[src/rtl/processing_swap_control.sv]
// ---------------------------------------------------------------------------
// processing_swap_control
//
// Frame-level sequencer for the double-buffered projection pipeline. A frame
// is N_ITR iterations. Each iteration grants the state control permission
// to start the next iteration, then waits for the fill-done swap request.
// On a granted swap the active buffer bank flips, the iteration counter
// advances and the three accumulator bases step forward. After the last
// swap, one more sw_next_itr closes the frame with a done pulse.
//
// Ports
//   clk              in   system clock, rising edge
//   reset            in   asynchronous, active-high reset
//   kick             in   one-cycle frame start pulse (accepted in IDLE only)
//   buf_free         in   downstream bank free; a swap is held off while low
//   sw_next_itr      in   state control ready for the next iteration
//   sw_swap          in   state control fill done, requests swap
//   sw_next_itr_ack  out  one-cycle grant of the next iteration
//   sw_swap_ack      out  one-cycle grant of the swap
//   sw_sh_accu_base  out  shifter accumulator base      [SH_W]
//   sw_mp_accu_init  out  mapper accumulator init value [MP_W]
//   sw_mp_accu_base  out  mapper accumulator base       [MP_W]
//   bank_sel         out  active buffer bank
//   busy             out  high whenever the FSM is not in IDLE
//   done             out  one-cycle frame completion pulse
// All outputs are registered.
// ---------------------------------------------------------------------------
module processing_swap_control #(
    parameter int N_ITR        = 180,
    parameter int SH_W         = 16,
    parameter int MP_W         = 16,
    parameter int SH_STEP      = 1,
    parameter int MP_INIT_STEP = 1,
    parameter int MP_BASE_STEP = 1
) (
    input  logic            clk,
    input  logic            reset,
    input  logic            kick,
    input  logic            buf_free,
    input  logic            sw_next_itr,
    input  logic            sw_swap,
    output logic            sw_next_itr_ack,
    output logic            sw_swap_ack,
    output logic [SH_W-1:0] sw_sh_accu_base,
    output logic [MP_W-1:0] sw_mp_accu_init,
    output logic [MP_W-1:0] sw_mp_accu_base,
    output logic            bank_sel,
    output logic            busy,
    output logic            done
);

    // Counter holds 0..N_ITR inclusive.
    localparam int CNT_W = (N_ITR < 1) ? 1 : $clog2(N_ITR + 1);

    // Steps truncated to the accumulator width so additions wrap modulo 2^width.
    localparam logic [SH_W-1:0]  SH_INC      = SH_W'(SH_STEP);
    localparam logic [MP_W-1:0]  MP_INIT_INC = MP_W'(MP_INIT_STEP);
    localparam logic [MP_W-1:0]  MP_BASE_INC = MP_W'(MP_BASE_STEP);
    localparam logic [CNT_W-1:0] CNT_LAST    = CNT_W'(N_ITR);

    typedef enum logic [1:0] {
        IDLE      = 2'd0,
        WAIT_ITR  = 2'd1,
        WAIT_SWAP = 2'd2,
        WAIT_LAST = 2'd3
    } state_t;

    state_t           state_r;
    logic [CNT_W-1:0] itr_cnt_r;
    logic [CNT_W-1:0] itr_cnt_inc_s;
    logic             last_itr_s;
    logic             swap_grant_s;

    // Next-count and end-of-frame decode used on the swap-grant edge.
    always_comb begin
        itr_cnt_inc_s = itr_cnt_r + {{(CNT_W-1){1'b0}}, 1'b1};
        if (itr_cnt_inc_s == CNT_LAST) begin
            last_itr_s = 1'b1;
        end else begin
            last_itr_s = 1'b0;
        end
    end

    // A swap is granted only when requested and the downstream bank is free.
    always_comb begin
        if ((state_r == WAIT_SWAP) && sw_swap && buf_free) begin
            swap_grant_s = 1'b1;
        end else begin
            swap_grant_s = 1'b0;
        end
    end

    // Frame FSM with all outputs registered; pulses default low each cycle.
    always_ff @(posedge clk or posedge reset) begin
        if (reset) begin
            state_r         <= IDLE;
            itr_cnt_r       <= '0;
            sw_next_itr_ack <= 1'b0;
            sw_swap_ack     <= 1'b0;
            sw_sh_accu_base <= '0;
            sw_mp_accu_init <= '0;
            sw_mp_accu_base <= '0;
            bank_sel        <= 1'b0;
            busy            <= 1'b0;
            done            <= 1'b0;
        end else begin
            sw_next_itr_ack <= 1'b0;
            sw_swap_ack     <= 1'b0;
            done            <= 1'b0;
            case (state_r)
                IDLE: begin
                    if (kick) begin
                        itr_cnt_r       <= '0;
                        sw_sh_accu_base <= '0;
                        sw_mp_accu_init <= '0;
                        sw_mp_accu_base <= '0;
                        bank_sel        <= 1'b0;
                        busy            <= 1'b1;
                        state_r         <= WAIT_ITR;
                    end
                end
                WAIT_ITR: begin
                    if (sw_next_itr) begin
                        sw_next_itr_ack <= 1'b1;
                        state_r         <= WAIT_SWAP;
                    end
                end
                WAIT_SWAP: begin
                    // Without buf_free the request simply stalls here.
                    if (swap_grant_s) begin
                        sw_swap_ack     <= 1'b1;
                        bank_sel        <= ~bank_sel;
                        itr_cnt_r       <= itr_cnt_inc_s;
                        sw_sh_accu_base <= sw_sh_accu_base + SH_INC;
                        sw_mp_accu_init <= sw_mp_accu_init + MP_INIT_INC;
                        sw_mp_accu_base <= sw_mp_accu_base + MP_BASE_INC;
                        state_r         <= last_itr_s ? WAIT_LAST : WAIT_ITR;
                    end
                end
                WAIT_LAST: begin
                    // Final sw_next_itr marks the last shift finished: no ack.
                    if (sw_next_itr) begin
                        done    <= 1'b1;
                        busy    <= 1'b0;
                        state_r <= IDLE;
                    end
                end
                default: begin
                    busy    <= 1'b0;
                    state_r <= IDLE;
                end
            endcase
        end
    end

endmodule
[config.mk]
export PLATFORM = ihp-sg13g2
export DESIGN_NAME = processing_swap_control
export DESIGN_NICKNAME = d
export VERILOG_FILES = /design/src/rtl/processing_swap_control.sv
export SDC_FILE = /design/constraint.sdc
export NUM_CORES = 1
export LEC_CHECK = 0
export BUFFER_PORTS_ARGS = -buffer_cell sg13g2_buf_2
export CAP_MARGIN = 20
export CORE_ASPECT_RATIO = 1.5
export CORE_MARGIN = 17
export CORE_UTILIZATION = 57
export DETAILED_ROUTE_END_ITERATION = 8
export PLACE_DENSITY = 0.82
export SYNTH_ARGS = -nofsm -noshare
export SYNTH_HDL_FRONTEND = slang
export SYNTH_SLANG_ARGS = --single-unit
[constraint.sdc]
create_clock -name clk -period 1.81 [get_ports clk]
set_input_delay 0.181 -clock clk [delete_from_list [all_inputs] [get_ports clk]]
set_output_delay 0.181 -clock clk [all_outputs]
set_load 0.005 [all_outputs]
[ihp-sg13g2_excerpts/config.mk]
# Excerpt of ihp-sg13g2/config.mk
# The design's config.mk overrides what is set with ?=.
export DONT_USE_CELLS += \
sg13g2_lgcp_1 \
sg13g2_sighold \
sg13g2_slgcp_1 \
sg13g2_dfrbp_2
export CORE_MARGIN ?= 17.5
export PLACE_DENSITY ?= 0.65
export MIN_ROUTING_LAYER    ?= Metal2
export MAX_ROUTING_LAYER    ?= Metal5
[ihp-sg13g2_excerpts/tech.lef]
# Excerpt of ihp-sg13g2/lef/sg13g2_tech.lef
LAYER Metal2
  TYPE ROUTING ;
  DIRECTION VERTICAL ;
  PITCH 0.48 ;
  WIDTH 0.20 ;
END Metal2
LAYER Metal3
  TYPE ROUTING ;
  DIRECTION HORIZONTAL ;
  PITCH 0.42 ;
  WIDTH 0.20 ;
END Metal3
LAYER Metal4
  TYPE ROUTING ;
  DIRECTION VERTICAL ;
  PITCH 0.48 ;
  WIDTH 0.20 ;
END Metal4
LAYER Metal5
  TYPE ROUTING ;
  DIRECTION HORIZONTAL ;
  PITCH 0.42 ;
  WIDTH 0.20 ;
END Metal5
# Excerpt of ihp-sg13g2/lef/sg13g2_stdcell.lef
SITE CoreSite
  CLASS CORE ;
  SIZE 0.48 BY 3.78 ;
END CoreSite
[ihp-sg13g2_excerpts/setRC.tcl]
# Excerpt of ihp-sg13g2/setRC.tcl
# Resistance in kohm and capacitance in pF, per um of wire. Final timing uses extracted values instead.
set_layer_rc -layer Metal2 -resistance 2.53519E-03 -capacitance 1.69121E-04
set_layer_rc -layer Metal3 -resistance 1.54329E-03 -capacitance 1.82832E-04
set_layer_rc -layer Metal4 -resistance 6.31424E-04 -capacitance 1.66454E-04
set_layer_rc -layer Metal5 -resistance 6.84051E-04 -capacitance 8.57431E-05
set_wire_rc -signal -resistance 2.07259E-03 -capacitance 1.73072E-04
set_wire_rc -clock -resistance 2.48603E-03 -capacitance 1.44812E-04
[ihp-sg13g2_excerpts/cells.lib]
/* Parts of the Liberty data used for synthesis and timing (excerpt, values as in the source).
   Cells: for some kinds of gate, the type with the most total area after synthesis of the first
   run. It also covers part of the worst setup path after synthesis of the first run. Some of that
   path's arcs have their delay table, with only the index points near the path's slews and loads.
   Of an arc's conditions, only those that set its delay on the path are kept. Further tables are
   examples, with their first few index points only. Everything else is left out. */
/* ihp-sg13g2/lib/sg13g2_stdcell_typ_1p20V_25C.lib */
library (sg13g2_stdcell_typ_1p20V_25C) {
  delay_model : table_lookup;
  capacitive_load_unit (1,pf);
  leakage_power_unit : "1pW";
  time_unit : "1ns";
  voltage_unit : "1V";
  nom_temperature : 25;
  nom_voltage : 1.2;
  operating_conditions (sg13g2_stdcell_typ_1p20V_25C) {
    process : 1;
    temperature : 25;
    voltage : 1.2;
  }
  power_lut_template (POWER_7x7ds1) {
    variable_1 : input_transition_time;
    variable_2 : total_output_net_capacitance;
  }
  lu_table_template (TIMING_DELAY_7x7ds1) {
    variable_1 : input_net_transition;
    variable_2 : total_output_net_capacitance;
  }
  power_lut_template (passive_POWER_7x1ds1) {
    variable_1 : input_transition_time;
  }
  cell (sg13g2_and4_1) {
    area : 14.5152;
    pin (X) {
      direction : "output";
      function : "(A*B*C*D)";
      max_capacitance : 0.3;
      timing () {
        related_pin : "D";
        timing_sense : positive_unate;
        timing_type : combinational;
        cell_rise (TIMING_DELAY_7x7ds1) {
          index_1 ("0.0966, 0.174, 0.3294");
          index_2 ("0.001, 0.0234");
          values ( \
            "0.167619, 0.250848", \
            "0.188147, 0.272422", \
            "0.219707, 0.306693" \
          );
        }
      }
    }
    pin (A) {
      direction : "input";
      capacitance : 0.00236977;
    }
    pin (B) {
      direction : "input";
      capacitance : 0.00249579;
    }
    pin (C) {
      direction : "input";
      capacitance : 0.00249119;
    }
    pin (D) {
      direction : "input";
      capacitance : 0.00249915;
    }
  }
  cell (sg13g2_dfrbpq_1) {
    area : 48.9888;
    cell_leakage_power : 510.516;
    pin (Q) {
      direction : "output";
      function : "IQ";
      max_capacitance : 0.3;
      timing () {
        related_pin : "CLK";
        timing_sense : non_unate;
        timing_type : rising_edge;
        cell_rise (TIMING_DELAY_7x7ds1) {
          index_1 ("0.0186, 0.0966, 0.174");
          index_2 ("0.001, 0.0234, 0.039");
          values ( \
            "0.156312, 0.221556, 0.264872", \
            "0.193883, 0.259702, 0.303134", \
            "0.219552, 0.28525, 0.328671" \
          );
        }
      }
    }
    pin (CLK) {
      direction : "input";
      capacitance : 0.00276968;
      internal_power () {
        rise_power (passive_POWER_7x1ds1) {
          index_1 ("0.0186, 0.0966");
          values ( \
            "0.0110468, 0.0106605" \
          );
        }
      }
    }
    pin (D) {
      direction : "input";
      capacitance : 0.00141962;
    }
    pin (RESET_B) {
      direction : "input";
      capacitance : 0.00508666;
    }
    ff (IQ,IQN) {
      clear : "RESET_B'";
      clocked_on : "CLK";
      next_state : "D";
    }
  }
  cell (sg13g2_mux2_1) {
    area : 18.144;
    cell_leakage_power : 246.339;
    pin (X) {
      direction : "output";
      function : "(!S*A0)+(S*A1)";
      max_capacitance : 0.3;
      timing () {
        related_pin : "S";
        timing_sense : negative_unate;
        timing_type : combinational;
        when : "(A0 * !A1)";
        cell_fall (TIMING_DELAY_7x7ds1) {
          index_1 ("0.0186, 0.0966, 0.174");
          index_2 ("0.001, 0.0234");
          values ( \
            "0.138607, 0.204684", \
            "0.171992, 0.237997", \
            "0.193266, 0.259153" \
          );
        }
      }
    }
    pin (A0) {
      direction : "input";
      capacitance : 0.00278055;
    }
    pin (A1) {
      direction : "input";
      capacitance : 0.00288461;
    }
    pin (S) {
      direction : "input";
      capacitance : 0.00505031;
    }
  }
  cell (sg13g2_nand4_1) {
    area : 10.8864;
    pin (Y) {
      direction : "output";
      function : "!(A*B*C*D)";
      max_capacitance : 0.3;
      timing () {
        related_pin : "D";
        timing_sense : negative_unate;
        timing_type : combinational;
        cell_fall (TIMING_DELAY_7x7ds1) {
          index_1 ("0.0966, 0.174");
          index_2 ("0.001, 0.0234");
          values ( \
            "0.108794, 0.289985", \
            "0.1265, 0.313436" \
          );
        }
      }
    }
    pin (A) {
      direction : "input";
      capacitance : 0.00287103;
    }
    pin (B) {
      direction : "input";
      capacitance : 0.00301034;
    }
    pin (C) {
      direction : "input";
      capacitance : 0.00302907;
    }
    pin (D) {
      direction : "input";
      capacitance : 0.00299934;
    }
  }
  cell (sg13g2_nor2_1) {
    area : 7.2576;
    cell_leakage_power : 82.9235;
    pin (Y) {
      direction : "output";
      function : "!(A+B)";
      max_capacitance : 0.3;
      internal_power () {
        related_pin : "B";
        rise_power (POWER_7x7ds1) {
          index_1 ("0.0186, 0.0966, 0.174");
          index_2 ("0.001, 0.0234, 0.039");
          values ( \
            "0.00214703, 0.00254861, 0.00255102", \
            "0.00206685, 0.00230515, 0.00233929", \
            "0.00221496, 0.00228389, 0.00230219" \
          );
        }
      }
    }
    pin (A) {
      direction : "input";
      capacitance : 0.00304068;
    }
    pin (B) {
      direction : "input";
      capacitance : 0.00291906;
    }
  }
  cell (sg13g2_nor4_2) {
    area : 21.7728;
    pin (Y) {
      direction : "output";
      function : "!(A+B+C+D)";
      max_capacitance : 0.6;
      timing () {
        related_pin : "B";
        timing_sense : negative_unate;
        timing_type : combinational;
        cell_rise (TIMING_DELAY_7x7ds1) {
          index_1 ("0.174, 0.3294, 0.6408");
          index_2 ("0.001, 0.0468");
          values ( \
            "0.148284, 0.429142", \
            "0.171035, 0.469407", \
            "0.198486, 0.541047" \
          );
        }
      }
    }
    pin (A) {
      direction : "input";
      capacitance : 0.00575888;
    }
    pin (B) {
      direction : "input";
      capacitance : 0.00571716;
    }
    pin (C) {
      direction : "input";
      capacitance : 0.00567206;
    }
    pin (D) {
      direction : "input";
      capacitance : 0.00553397;
    }
  }
}
After elaboration in Yosys (flattened, before gate mapping). Cells that the tools add are included.

Equality and inequality tests: 8. Reduce and logical (&&, ||, !) cells: 8. $add $sub $neg: 4. Mux-type cells: 29. Bitwise operators: 1.

Operators by type and width (count): 16-bit case mux with 2 select lines (3); 16-bit two-way mux (4); 16-bit by 1-bit adder with 16-bit output, second input constant (3); 8-bit two-way mux (2); 8-bit case mux with 2 select lines (1); 1-bit two-way mux (11); 2-bit two-way mux (5); 8-bit by 1-bit adder with 8-bit output, second input constant (1); 8-bit == test, second input constant (1); 2-bit != test, second input constant (4); 2-bit case mux with 4 select lines (1); 3-bit AND reduction (2); 2-bit == test, second input constant (2); 1-bit case mux with 2 select lines (2); 4-bit AND reduction (1); 2-bit nonzero test (2); 2-bit by 1-bit == test with 1-bit output, second input constant (1); 1-bit logical AND (2); 2-bit logical NOT (1); 1-bit inverter (1).

Bits of input ports: 6. Bits in registers: 63. Word-level logic and storage cells: 60. Output and inout bits: 53.

Logic depth before layout (Yosys ltp). Gate-level depths: netlist of the first run.

Word-level depth: 6. Mapped depth: 8. Mapped depth without buffers: 5.

Worst setup path after synthesis of the first run. Ideal clock, no wire load.

Path kind: reg-to-reg. Start: register sw_sh_accu_base[1]. End: register sw_sh_accu_base[15]. Setup slack: 0.682 ns. Clock period less this slack: 1.128 ns. Path buffers: 0. Arrival time: 1.007 ns. Library setup time: 0.122 ns. Stages on the path, launching flop included: 5. Data required time: 1.688 ns. Cells stage by stage: dfrbpq_1 nand4_1 nor4_2 and4_1 mux2_1.

Cells in the longest elaborated chain, start to end: 3.

RTL lines: start, declared (RTL line 44) `output logic [SH_W-1:0] sw_sh_accu_base,`; start signal, assigned (RTL line 134) `sw_sh_accu_base <= sw_sh_accu_base + SH_INC;`; 16-bit by 1-bit adder with 16-bit output (RTL line 134); 16-bit two-way mux (RTL line 130) `if (swap_grant_s) begin`; 16-bit case mux with 2 select lines (RTL line 110) `case (state_r)`.

No other way between the ends. The select of a mux whose other input is x is not followed. A chain may end at the register's enable or synchronous reset.

Worst setup path in the final report of the first run.
Start: register state_r[0]. End: register sw_sh_accu_base[5].

Cells in the longest elaborated chain, start to end: 6. Elaborated cells on any way between the ends: 10. Classes of those cells: eq/ne: 3; mux: 2; reduce/logical: 5.

RTL lines: start, declared (RTL line 68) `state_t state_r;`; start signal, assigned (RTL line 137) `state_r <= last_itr_s ? WAIT_LAST : WAIT_ITR;`; 2-bit == test (RTL line 86, 110); 1-bit logical AND (2 in a row) (RTL line 86) `if ((state_r == WAIT_SWAP) && sw_swap && buf_free) begin`; 1-bit two-way mux (RTL line 86); 2-bit != test (no source line); 3-bit AND reduction (no source line).

Parallel ways exist; a longest one is shown, timed or not.

Use of the excerpt's cells after synthesis of the first run.
Cells by type: dfrbpq_1 (count 63, area 3086.3 um2); nor2_1 (count 46, area 333.8 um2); mux2_1 (count 17, area 308.4 um2); nand4_1 (count 19, area 206.8 um2); nor4_2 (count 5, area 108.9 um2); and4_1 (count 7, area 101.6 um2); other types (28) (count 193, area 1890.5 um2); total (count 350, area 6036.4 um2).

Slew, load and delay along the worst setup path after synthesis of the first run. Ideal clock, no wire load.

Path kind: reg-to-reg. Clock arrival at the launching flip-flop: 0.0000 ns.

Arc by arc: dfrbpq_1 (pins CLK -> Q, edges rise -> rise, input slew 0.0000 ns, load capacitance 0.0222 pF, arc delay 0.2089 ns); nand4_1 (pins D -> Y, edges rise -> fall, input slew 0.0985 ns, load capacitance 0.0202 pF, arc delay 0.2645 ns); nor4_2 (pins B -> Y, edges fall -> rise, input slew 0.2542 ns, load capacitance 0.0057 pF, arc delay 0.1895 ns); and4_1 (pins D -> X, edges rise -> rise, input slew 0.1270 ns, load capacitance 0.0051 pF, arc delay 0.1910 ns); mux2_1 (pins S -> X, edges rise -> fall, input slew 0.0485 ns, load capacitance 0.0014 pF, arc delay 0.1527 ns).

Arrival time: 1.0066 ns. Data required time: 1.6882 ns. Setup slack: 0.6816 ns.

==> flow_metrics.env, run 1 <==
export IMPL_crit_path_end_kind="register"
export IMPL_use_metal4_pct=0
export IMPL_crit_type="register to register"
export IMPL_rows=32
export IMPL_synth_ff_type="dfrbpq_1"
export IMPL_cts_hold_buf=0
export IMPL_synth_compound_area_share_pct=6.82
export IMPL_critPathRequiredTime_ps=2010
export IMPL_syn_avg_cell_area_um2=17.2
export IMPL_layout_drive_gt1_share_pct=20.3
export IMPL_synth_xor_area_share_pct=4.33
export IMPL_start_util_pct=59.8
export IMPL_nNetsFinal=446
export IMPL_postCtsSetupBuffers=0
export IMPL_relSlewSlack_pct=85.9
export IMPL_critPathLaunchType="register"
export IMPL_clockRootBuffer="buf_4"
export IMPL_yosysTopAreaCellShare_pct=51.1
export IMPL_rsz0062_at_grt="no"
export IMPL_synth_area_leaders="dfrbpq_1 51%, nor2_1 5.5%, mux2_1 5.1%"
export IMPL_dieWidth_um=118
export IMPL_setup_viol=0
export IMPL_violations="max-fanout violations"
export IMPL_synth_seq_cells=63
export IMPL_grt_use_metal2_pct=25.8
export IMPL_synth_mux_area_share_pct=5.11
export IMPL_grt_pass1_vias=2801
export IMPL_hpwlAfterDp_mm=8.68
export IMPL_yosysMostFrequentCell="dfrbpq_1"
export IMPL_crit_fanout=8
export IMPL_design_core_area_mm2=0.0101
export IMPL_worstMarginPinSlew_ps=354
export IMPL_synthCells=350
export IMPL_total_leakage_power_nw=233
export IMPL_grt_first_pass_wirelength_mm=18.8
export IMPL_yosysTopAreaCell="dfrbpq_1"
export IMPL_grt_max_degree=17
export IMPL_whs_ps=28.7
export IMPL_firstDrtPassIters=4
export IMPL_final_cell_area_mm2=0.00701
export IMPL_finClkSkew_ps=10.1
export IMPL_critPathMaxStageDelay_ps=280
export IMPL_cts_buffers=17
export IMPL_n_antenna_cell=0
export IMPL_fin_crit_sh_pct=76.5
export IMPL_drt_wirelength_per_cell_um=26.1
export IMPL_post_route_min_period_ps=1380
export IMPL_synthSimpleGateAreaFrac_pct=27.6
export IMPL_routabilityCongestion=0.504
export IMPL_num_io_pins=59
export IMPL_antenna_found_initial=0
export IMPL_drv_fanout=1
export IMPL_crit_chain="nor2b_1 > a22oi_1 > buf_4 > buf_2 > or3_1 > a21oi_1"
export IMPL_yosysSeqAreaShare_pct=51.1
export IMPL_routed_wirelength_mm=11.5
export IMPL_clkTransAtPathRegs_ps=30
export IMPL_ctsResizeCount=0
export IMPL_synthToLayoutAreaGrowth_pct=16.1
export IMPL_use_metal3_pct=11.5
export IMPL_drt_iter0_markers=179
export IMPL_status="finished with violations"
export IMPL_peakVddDrop_v=0.00502
export IMPL_place_area_mm2=0.00661
export IMPL_portBuffers=58
export IMPL_busiest_layer="Metal2"
export IMPL_vias=2849
export IMPL_tap_cells=0
export IMPL_syn_nets=356
export IMPL_clock_latency_ps=330
export IMPL_synth_comb_area_leader="simple AND/OR/NAND/NOR gates"
export IMPL_cts_num_sinks=63
export IMPL_synth_cell_types=34
export IMPL_syn_area_mm2=0.00604
export IMPL_fmax_ghz=0.723
export IMPL_crit_buf_inv=2
export IMPL_power_per_cell_area_mw_per_mm2=540
export IMPL_grt_overflow=0
export IMPL_total_power_mw=3.78
export IMPL_slew_viol_final=0
export IMPL_cts_tree="done"
export IMPL_synth_warnings=1
export IMPL_crit_path_top_delay_cell="a22oi_1"
export IMPL_tns_ps=0
export IMPL_min_path_type="input port to register"
export IMPL_vias_per_cell=6.49
export IMPL_drt_antenna_violating_nets=0
export IMPL_fillers=487
export IMPL_arrival_ps=1590
export IMPL_hold_viol=0
export IMPL_track_usage_pct=8.89
export IMPL_maxCapViolCount=0
export IMPL_ctsLongestPathBuffers=2
export IMPL_synth_top_cells_by_count="63 x dfrbpq_1, 46 x nor2_1, 26 x nand3_1"
export IMPL_path_delay_family="simple AND/OR/NAND/NOR gates"
export IMPL_cts_max_level=4
export IMPL_dieArea_mm2=0.0189
export IMPL_die_h_um=160
export IMPL_drc=0
==> report_power, final <==
part / total, mW / switching [mW] / internal, mW
combinational: 0.542 / 0.354 / 0.188
sequential: 2.19 / 0.107 / 2.08
clock: 1.05 / 0.381 / 0.666
==> path summary, 6_finish.rpt <==
check	slack (ps)	end	startpoint	depth (start not counted)
worst min-delay path	30	sw_next_itr_ack$_DFF_PP0_	sw_next_itr	3
min in group asynchronous	110	sw_sh_accu_base[15]$_DFFE_PP0P_	reset	2
worst max-delay path	430	sw_sh_accu_base[5]$_DFFE_PP0P_	state_r[0]$_DFFE_PP0P_	6
max in group asynchronous	1150	sw_mp_accu_base[6]$_DFFE_PP0P_	reset	5
worst max register to register	430	sw_sh_accu_base[5]$_DFFE_PP0P_	state_r[0]$_DFFE_PP0P_	6
worst min register to register	300	busy$_DFFE_PP0P_	busy$_DFFE_PP0P_	2
==> tightest hold or removal path, cell delays in order <==
cell and delay, ps:
buf_2 80, inv_1 30, nor3_1 40
==> through the flow <==
step | util, % | setup WS, ps | std cells
2_1_floorplan | - | 317 | 350
3_3_place_gp | 65.4 | 434 | 421
3_5_place_dp | 65.4 | 403 | 421
4_1_cts | 69.3 | 456 | 439
5_1_grt | 69.3 | 323 | 439
6_report | 69.3 | 426 | 439
==> layout make-up <==
cell class / count / area [µm²] / area share (%)
Sequential cell: 63 / 3090 / 44.1
Timing Repair Buffer: 88 / 757 / 10.8
Clock inverter: 1 / 5.44 / 0.0777
Inverter: 21 / 116 / 1.66
Multi-Input combinational cell: 249 / 2650 / 37.8
Clock buffer: 17 / 392 / 5.59
==> logic make-up (layout without fill, tap and decap cells) <==
family	count (synthesis)	in the layout
buffers and inverters	38	127
and+or+nand+nor	171	171
muxes	17	17
DFF	63	63
AOI/OAI and AO/OA	43	43
xor gates and xnor gates	18	18
==> metal layers <==
| layer | up-vias | share of wire (%) | wire length [µm] |
|---|---|---|---|
| Metal1 | 1460 | - | - |
| Metal2 | 1303 | 58 | 6640 |
| Metal3 | 86 | 38 | 4350 |
| Metal4 | 0 | 4.1 | 467 |
| Metal5 | - | 0 | 0 |
==> sequential cells by signal, summed over array words and instances (netlist names) <==
| register | count |
|---|---|
| sw_next_itr_ack | 1 |
| sw_mp_accu_init | 16 |
| sw_mp_accu_base | 16 |
| state_r | 2 |
| done | 1 |
| sw_sh_accu_base | 16 |
| sw_swap_ack | 1 |
| itr_cnt_r | 8 |
| bank_sel | 1 |
| busy | 1 |
==> layout by cell type, fill, tap and decap left out, types with 7 or more instances in the layout <==
cell type / netlist / layout
o21ai_1: 21 / 21
and4_1: 7 / 7
nor2_1: 46 / 46
buf_1: 6 / 26
xor2_1: 12 / 12
and2_1: 14 / 14
nand3_1: 26 / 26
inv_1: 20 / 21
buf_2: 5 / 61
dfrbpq_1: 63 / 63
nand4_1: 19 / 19
a21oi_1: 15 / 15
mux2_1: 17 / 17
buf_8: 1 / 16
nand2_1: 13 / 13
nand2b_1: 7 / 7
(Power assumes the default switching activity.)
==> run 2, diff against run 1 <==
--- a/config.mk
+++ b/config.mk
@@ -5,13 +5,14 @@
 export SDC_FILE = /design/constraint.sdc
 export NUM_CORES = 1
 export LEC_CHECK = 0
+export ABC_AREA = 1
 export BUFFER_PORTS_ARGS = -buffer_cell sg13g2_buf_2
 export CAP_MARGIN = 20
 export CORE_ASPECT_RATIO = 1.5
 export CORE_MARGIN = 17
-export CORE_UTILIZATION = 57
+export CORE_UTILIZATION = 50
 export DETAILED_ROUTE_END_ITERATION = 8
-export PLACE_DENSITY = 0.82
+export PLACE_DENSITY = 0.78
 export SYNTH_ARGS = -nofsm -noshare
 export SYNTH_HDL_FRONTEND = slang
 export SYNTH_SLANG_ARGS = --single-unit
==> constraint.sdc (replaced) <==
create_clock -name clk -period 1.2 [get_ports clk]
set_input_delay 0.12 -clock clk [delete_from_list [all_inputs] [get_ports clk]]
set_output_delay 0.12 -clock clk [all_outputs]
set_load 0.005 [all_outputs]
==> run 2 against run 1 <==
Net effect:
- the flow still finishes with violations (max-fanout violations)
- fmax grew 17%
- sequential share of layout area grew 1.8 points
- sequential power grew 52%
- utilization shrank 2.6 points
- wire length shrank 12%
- cell area shrank 3.8%
- non-clock buffer count grew 24
- clock power grew 49%
- count of clock-buffer cells in the layout is the same
- setup slack lost 410 ps
==> flow_metrics.env, run 2 <==
export IMPL_status="finished with violations"
export IMPL_violations="max-fanout violations"
export IMPL_cts_buffers=17
export IMPL_seq_area_mm2=0.00309
export IMPL_wl_metal3_mm=4.02
export IMPL_cts_max_level=4
export IMPL_final_common_cell="buf_2"
export IMPL_syn_area_mm2=0.00533
export IMPL_synth_ff_type="dfrbpq_1"
export IMPL_final_cell_mix="66 x buf_2, 60 x dfrbpq_1, 43 x inv_1, 42 x buf_1, 39 x nor2_1"
export IMPL_place_area_mm2=0.00607
export IMPL_maxCapViolCount=0
export IMPL_cts_tree="done"
export IMPL_wl_metal2_mm=5.84
export IMPL_synth_area_leaders="dfrbpq_1 58%, nor2_1 6.1%, nand2_1 5.2%"
export IMPL_setup_slack_ps=21.0
export IMPL_setup_viol=0
export IMPL_critPathRequiredTime_ps=1410
export IMPL_clkTransAtPathRegs_ps=30
export IMPL_dieWidth_um=118
export IMPL_rows=32
export IMPL_final_cell_area_mm2=0.00674
export IMPL_fin_crit_sh_pct=98.3
export IMPL_drt_antenna_violating_nets=0
export IMPL_vias_per_cell=5.80
export IMPL_grt_first_pass_wirelength_mm=15.6
export IMPL_clock_latency_ps=330
export IMPL_min_delay_path_depth=3
export IMPL_synthCells=335
export IMPL_reg2reg_depth=9
export IMPL_drv_fanout=1
export IMPL_whs_ps=59.7
export IMPL_post_route_min_period_ps=1180
export IMPL_n_antenna_cell=0
export IMPL_crit_fanout=3
export IMPL_final_cell_count_no_fill=457
export IMPL_vias=2651
export IMPL_start_util_pct=52.7
export IMPL_worstMarginPinSlew_ps=215
export IMPL_drt_wirelength_per_cell_um=22.2
export IMPL_dieArea_mm2=0.0190
export IMPL_grt_overflow=0
export IMPL_num_io_pins=59
export IMPL_multi_input_area_mm2=0.00197
export IMPL_firstDrtPassIters=4
export IMPL_tap_cells=0
export IMPL_yosysTopAreaCellShare_pct=57.9
export IMPL_largestRegisters="sw_mp_accu_base (16), sw_mp_accu_init (16), sw_sh_accu_base (16)"
export IMPL_relSlewSlack_pct=91.4
export IMPL_design_core_area_mm2=0.0101
export IMPL_arrival_ps=1390
export IMPL_crit_type="register to register"
export IMPL_synth_cell_types=27
export IMPL_hpwlAfterDp_mm=7.74
export IMPL_preCtsSetupSlack_ps=16.5
export IMPL_syn_nets=341
export IMPL_drc=0
export IMPL_layout_drive_gt1_share_pct=27.4
export IMPL_nNetsFinal=464
export IMPL_synthToLayoutAreaGrowth_pct=26.5
export IMPL_synth_top_cells_by_count="63 x dfrbpq_1, 45 x inv_1, 45 x nor2_1"
export IMPL_critPathLaunchType="register"
export IMPL_synth_seq_cells=63
export IMPL_total_power_mw=5.80
export IMPL_rsz0062_at_grt="yes"
export IMPL_fillers=521
export IMPL_die_h_um=160
export IMPL_fin_util_pct=66.7
export IMPL_r2r_start="sw_mp_accu_base[4]$_DFFE_PP0P_"
export IMPL_cts_num_sinks=63
export IMPL_hold_start="buf_free"
export IMPL_synth_warnings=1
export IMPL_portBuffers=58
export IMPL_ctsLongestPathBuffers=2
export IMPL_min_path_type="input port to register"
export IMPL_hold_viol=0
export IMPL_clockRootBuffer="buf_4"
export IMPL_grt_pass1_vias=2518
export IMPL_finClkSkew_ps=4.40
export IMPL_crit_path_end_kind="register"
export IMPL_slew_viol_final=0
export IMPL_peakVddDrop_v=0.00875
export IMPL_hold_end="state_r[1]$_DFFE_PP0P_"
export IMPL_grt_max_degree=17
export IMPL_dpl_cell_count=422
export IMPL_routed_wirelength_mm=10.1
export IMPL_antenna_found_initial=0
export IMPL_power_per_cell_area_mw_per_mm2=861
export IMPL_rrSetupSlack_ps=20
export IMPL_r2r_end="sw_mp_accu_base[15]$_DFFE_PP0P_"
export IMPL_syn_avg_cell_area_um2=15.9
export IMPL_tns_ps=0
export IMPL_wl_metal4_um=263
export IMPL_routabilityCongestion=0.499
export IMPL_fmax_ghz=0.848
export IMPL_track_usage_pct=7.45
export IMPL_total_leakage_power_nw=249
export IMPL_yosysSeqAreaShare_pct=57.9
export IMPL_yosysTopAreaCell="dfrbpq_1"
export IMPL_yosysMostFrequentCell="dfrbpq_1"
export IMPL_drt_iter0_markers=185
==> run 2: cell types whose count changed after synthesis, sizes merged, moves of 7 or more <==
cell	change
nand4	-15
xor2	-12
a21oi	+12
nor2b	+7
nor4	-8
nand2	+28
buf	-9
mux2	-17
nor3	+24
and2	-9
and4	-7
inv	+28
nand3	-14
==> run 2: cell type report <==
type | instances | share of cell area (%)
inverter | 49 | 4.41
clock inverter | 1 | 0.0808
timing repair buffer | 112 | 14.6
sequential | 63 | 45.9
multi-input combinational | 215 | 29.3
clock buffer | 17 | 5.81
==> run 2: what timing repair did <==
item / CTS / global route
setup buffers: 0 / 16
gates resized for setup: 1 / 27
pin swaps: 0 / 11
endpoints found under the setup margin: 1 / 34
endpoints found under the hold margin: 2 / 0
hold buffers: 1 / 0
==> run 2: power breakdown <==
group          switching [mW]  internal [mW]
Sequential              0.116           3.20
Clock                   0.559           1.00
Combinational           0.549          0.367
==> run 2: worst max-delay path, stage by stage, from the launching register on <==
cell and delay (ps):
dfrbpq_2 200, nand2_2 80, nor3_2 150, nand3_1 130
buf_4 110, nor2_2 60, nand4_1 150, nand2b_1 70
nand2_1 50, nor2_1 50
==> run 2: kinds of logic after synthesis <==
group                  count (synthesis)  synth area share (%)
AND/OR/NAND/NOR                      165                  26.7
XOR/XNOR                               1                 0.272
flip-flops                            63                  57.9
AO/OA/AOI/OAI                         49                  8.48
buffers and inverters                 57                  6.64
==> run 2: worst max-delay path by stage <==
stage | startpoint | end
2_1_floorplan | sw_mp_accu_base[3]$_DFFE_PP0P_ | sw_mp_accu_base[14]$_DFFE_PP0P_
3_3_place_gp | sw_mp_accu_base[4]$_DFFE_PP0P_ | sw_mp_accu_base[14]$_DFFE_PP0P_
3_5_place_dp | sw_mp_accu_base[4]$_DFFE_PP0P_ | sw_mp_accu_base[14]$_DFFE_PP0P_
4_1_cts | state_r[1]$_DFFE_PP0P_ | sw_mp_accu_init[7]$_DFFE_PP0P_
5_1_grt | sw_mp_accu_base[4]$_DFFE_PP0P_ | sw_mp_accu_base[15]$_DFFE_PP0P_
6_report | sw_mp_accu_base[4]$_DFFE_PP0P_ | sw_mp_accu_base[15]$_DFFE_PP0P_
==> run 2: per-layer routing <==
layer	global-route usage (%)	vias up	share of wire, %
Metal3	10.9	73	40
Metal2	19.9	1189	58
Metal5	0	-	0
Metal1	-	1389	-
Metal4	0	0	2.6
==> run 3, diff against run 2 <==
--- a/config.mk
+++ b/config.mk
@@ -5,12 +5,12 @@
 export SDC_FILE = /design/constraint.sdc
 export NUM_CORES = 1
 export LEC_CHECK = 0
-export ABC_AREA = 1
+export ABC_AREA = 0
 export BUFFER_PORTS_ARGS = -buffer_cell sg13g2_buf_2
 export CAP_MARGIN = 20
 export CORE_ASPECT_RATIO = 1.5
 export CORE_MARGIN = 17
-export CORE_UTILIZATION = 50
+export CORE_UTILIZATION = 51
 export DETAILED_ROUTE_END_ITERATION = 8
 export PLACE_DENSITY = 0.78
 export SYNTH_ARGS = -nofsm -noshare
==> run 3 against run 2 <==
Net effect:
- the flow still finishes with violations (max-fanout violations)
- sequential power decreased by 2%
- sequential cell count unchanged
- die area increased by 8.3%
- fmax increased by 1.9%
- via count increased by 14%
- critical path type unchanged
- critical endpoint is now sw_mp_accu_init[13]$_DFFE_PP0P_
==> flow_metrics.env, run 3 (same netlist as run 1, synthesis figures left out) <==
export IMPL_cts_max_level=4
export IMPL_hold_viol=0
export IMPL_die_h_um=167
export IMPL_nNetsFinal=490
export IMPL_track_usage_pct=8.45
export IMPL_drt_antenna_violating_nets=0
export IMPL_min_path_type="input port to async pin"
export IMPL_relSlewSlack_pct=89.5
export IMPL_total_power_mw=5.90
export IMPL_n_antenna_cell=0
export IMPL_power_per_cell_area_mw_per_mm2=792
export IMPL_clockRootBuffer="buf_4"
export IMPL_grt_pass1_vias=2946
export IMPL_grt_max_degree=17
export IMPL_maxCapViolCount=0
export IMPL_routabilityCongestion=0.483
export IMPL_grt_overflow=0
export IMPL_whs_ps=40.9
export IMPL_final_cell_mix="68 x buf_2, 61 x dfrbpq_1, 57 x buf_1, 46 x nor2_1, 26 x nand3_1"
export IMPL_critPathRequiredTime_ps=1410
export IMPL_antenna_found_initial=0
export IMPL_seq_area_mm2=0.00309
export IMPL_r2r_end="sw_mp_accu_init[13]$_DFFE_PP0P_"
export IMPL_largestRegisters="sw_mp_accu_base (16), sw_mp_accu_init (16), sw_sh_accu_base (16)"
export IMPL_cts_tree="done"
export IMPL_final_common_cell="buf_2"
export IMPL_grt_first_pass_wirelength_mm=19.5
export IMPL_routed_wirelength_mm=12.2
export IMPL_slew_viol_final=0
export IMPL_firstDrtPassIters=4
export IMPL_hpwlAfterDp_mm=9.50
export IMPL_ctsLongestPathBuffers=2
export IMPL_design_core_area_mm2=0.0114
export IMPL_start_util_pct=53.2
export IMPL_r2r_start="sw_mp_accu_init[3]$_DFFE_PP0P_"
export IMPL_place_area_mm2=0.00695
export IMPL_status="finished with violations"
export IMPL_tns_ps=0
export IMPL_rows=34
export IMPL_tap_cells=0
export IMPL_drt_iter0_markers=221
export IMPL_arrival_ps=1370
export IMPL_total_leakage_power_nw=286
export IMPL_worstMarginPinSlew_ps=262
export IMPL_num_io_pins=59
export IMPL_violations="max-fanout violations"
export IMPL_fmax_ghz=0.864
export IMPL_final_cell_area_mm2=0.00745
export IMPL_dieArea_mm2=0.0205
export IMPL_crit_type="register to register"
export IMPL_dieWidth_um=123
export IMPL_finClkSkew_ps=5.67
export IMPL_crit_path_end_kind="register"
export IMPL_vias_per_cell=6.23
export IMPL_setup_viol=0
export IMPL_crit_fanout=4
export IMPL_portBuffers=58
export IMPL_reg2reg_depth=6
export IMPL_multi_input_area_mm2=0.00267
export IMPL_synthToLayoutAreaGrowth_pct=23.4
export IMPL_drc=0
export IMPL_drt_wirelength_per_cell_um=25.2
export IMPL_rrSetupSlack_ps=40
export IMPL_fin_util_pct=65.6
export IMPL_layout_drive_gt1_share_pct=22.4
export IMPL_vias=3011
export IMPL_drv_fanout=1
export IMPL_peakVddDrop_v=0.0122
export IMPL_fin_crit_sh_pct=96.4
export IMPL_cts_buffers=17
export IMPL_fillers=580
export IMPL_cts_num_sinks=63
export IMPL_post_route_min_period_ps=1160
export IMPL_clock_latency_ps=330
export IMPL_critPathLaunchType="register"
export IMPL_clkTransAtPathRegs_ps=30
[run 3: cell types whose count changed in the layout (fill, tap and decap cells not counted), sizes merged, moves of 8 or more]
| cell | change |
|---|---|
| nand2 | -28 |
| nor3 | -24 |
| xor2 | +12 |
| nand3 | +14 |
| inv | -28 |
| buf | +20 |
| and2 | +9 |
| a21oi | -12 |
| nand4 | +15 |
| mux2 | +17 |
| nor4 | +8 |
[run 3: worst max path at each step]
stage	startpoint	end	slack [ps]	depth (start not counted)
after floorplan	sw_sh_accu_base[1]$_DFFE_PP0P_	sw_sh_accu_base[15]$_DFFE_PP0P_	70	4
after global placement	sw_mp_accu_init[2]$_DFFE_PP0P_	sw_mp_accu_init[15]$_DFFE_PP0P_	-6	4
after detailed placement	sw_mp_accu_init[2]$_DFFE_PP0P_	sw_mp_accu_init[15]$_DFFE_PP0P_	-40	4
after CTS	state_r[1]$_DFFE_PP0P_	sw_mp_accu_init[15]$_DFFE_PP0P_	20	5
after global routing	sw_mp_accu_init[3]$_DFFE_PP0P_	sw_mp_accu_init[13]$_DFFE_PP0P_	-6	6
final	sw_mp_accu_init[3]$_DFFE_PP0P_	sw_mp_accu_init[13]$_DFFE_PP0P_	40	6
[run 3: repair_timing]
item | 4_1_cts | 5_1_grt
endpoints found under the setup margin | 3 | 27
pin swaps | 1 | 6
hold buffers | 1 | 0
setup buffers | 2 | 5
endpoints found under the hold margin | 3 | 0
resized for setup | 0 | 6
[run 3: layout make-up]
class	count	area share (%)
clock inverter	1	0.0730
multi-input combinational	249	35.8
inverter	21	1.58
timing repair buffer	132	15.8
clock buffer	17	5.26
sequential	63	41.5
[run 3: per-layer routing]
layer	global-route usage, %	vias to the layer above	wire, µm
Metal1	-	1549	-
Metal2	24.4	1369	7130
Metal3	10.9	93	4450
Metal4	0.409	0	598
Metal5	0	-	0
[run 3: power breakdown]
| part | switching (mW) | internal [mW] | total [mW] |
|---|---|---|---|
| clock network | 0.557 | 1.00 | 1.56 |
| registers | 0.120 | 3.15 | 3.27 |
| logic | 0.651 | 0.425 | 1.08 |
| total | 1.33 | 4.57 | 5.90 |
[run 3: stage by stage]
stage / instances / setup WS [ps]
after floorplan: 350 / 71.6
after global placement: 457 / -5.55
after detailed placement: 457 / -43.4
after CTS: 478 / 20.6
after global routing: 483 / -5.84
final: 483 / 42.7
[run 3: worst max-delay path, cell delays in order, from the launching register on]
cell and delay, ps:
dfrbpq_1 220, nand4_1 160, buf_2 120, nor3_2 160
buf_1 130, nand3_1 100, mux2_1 150
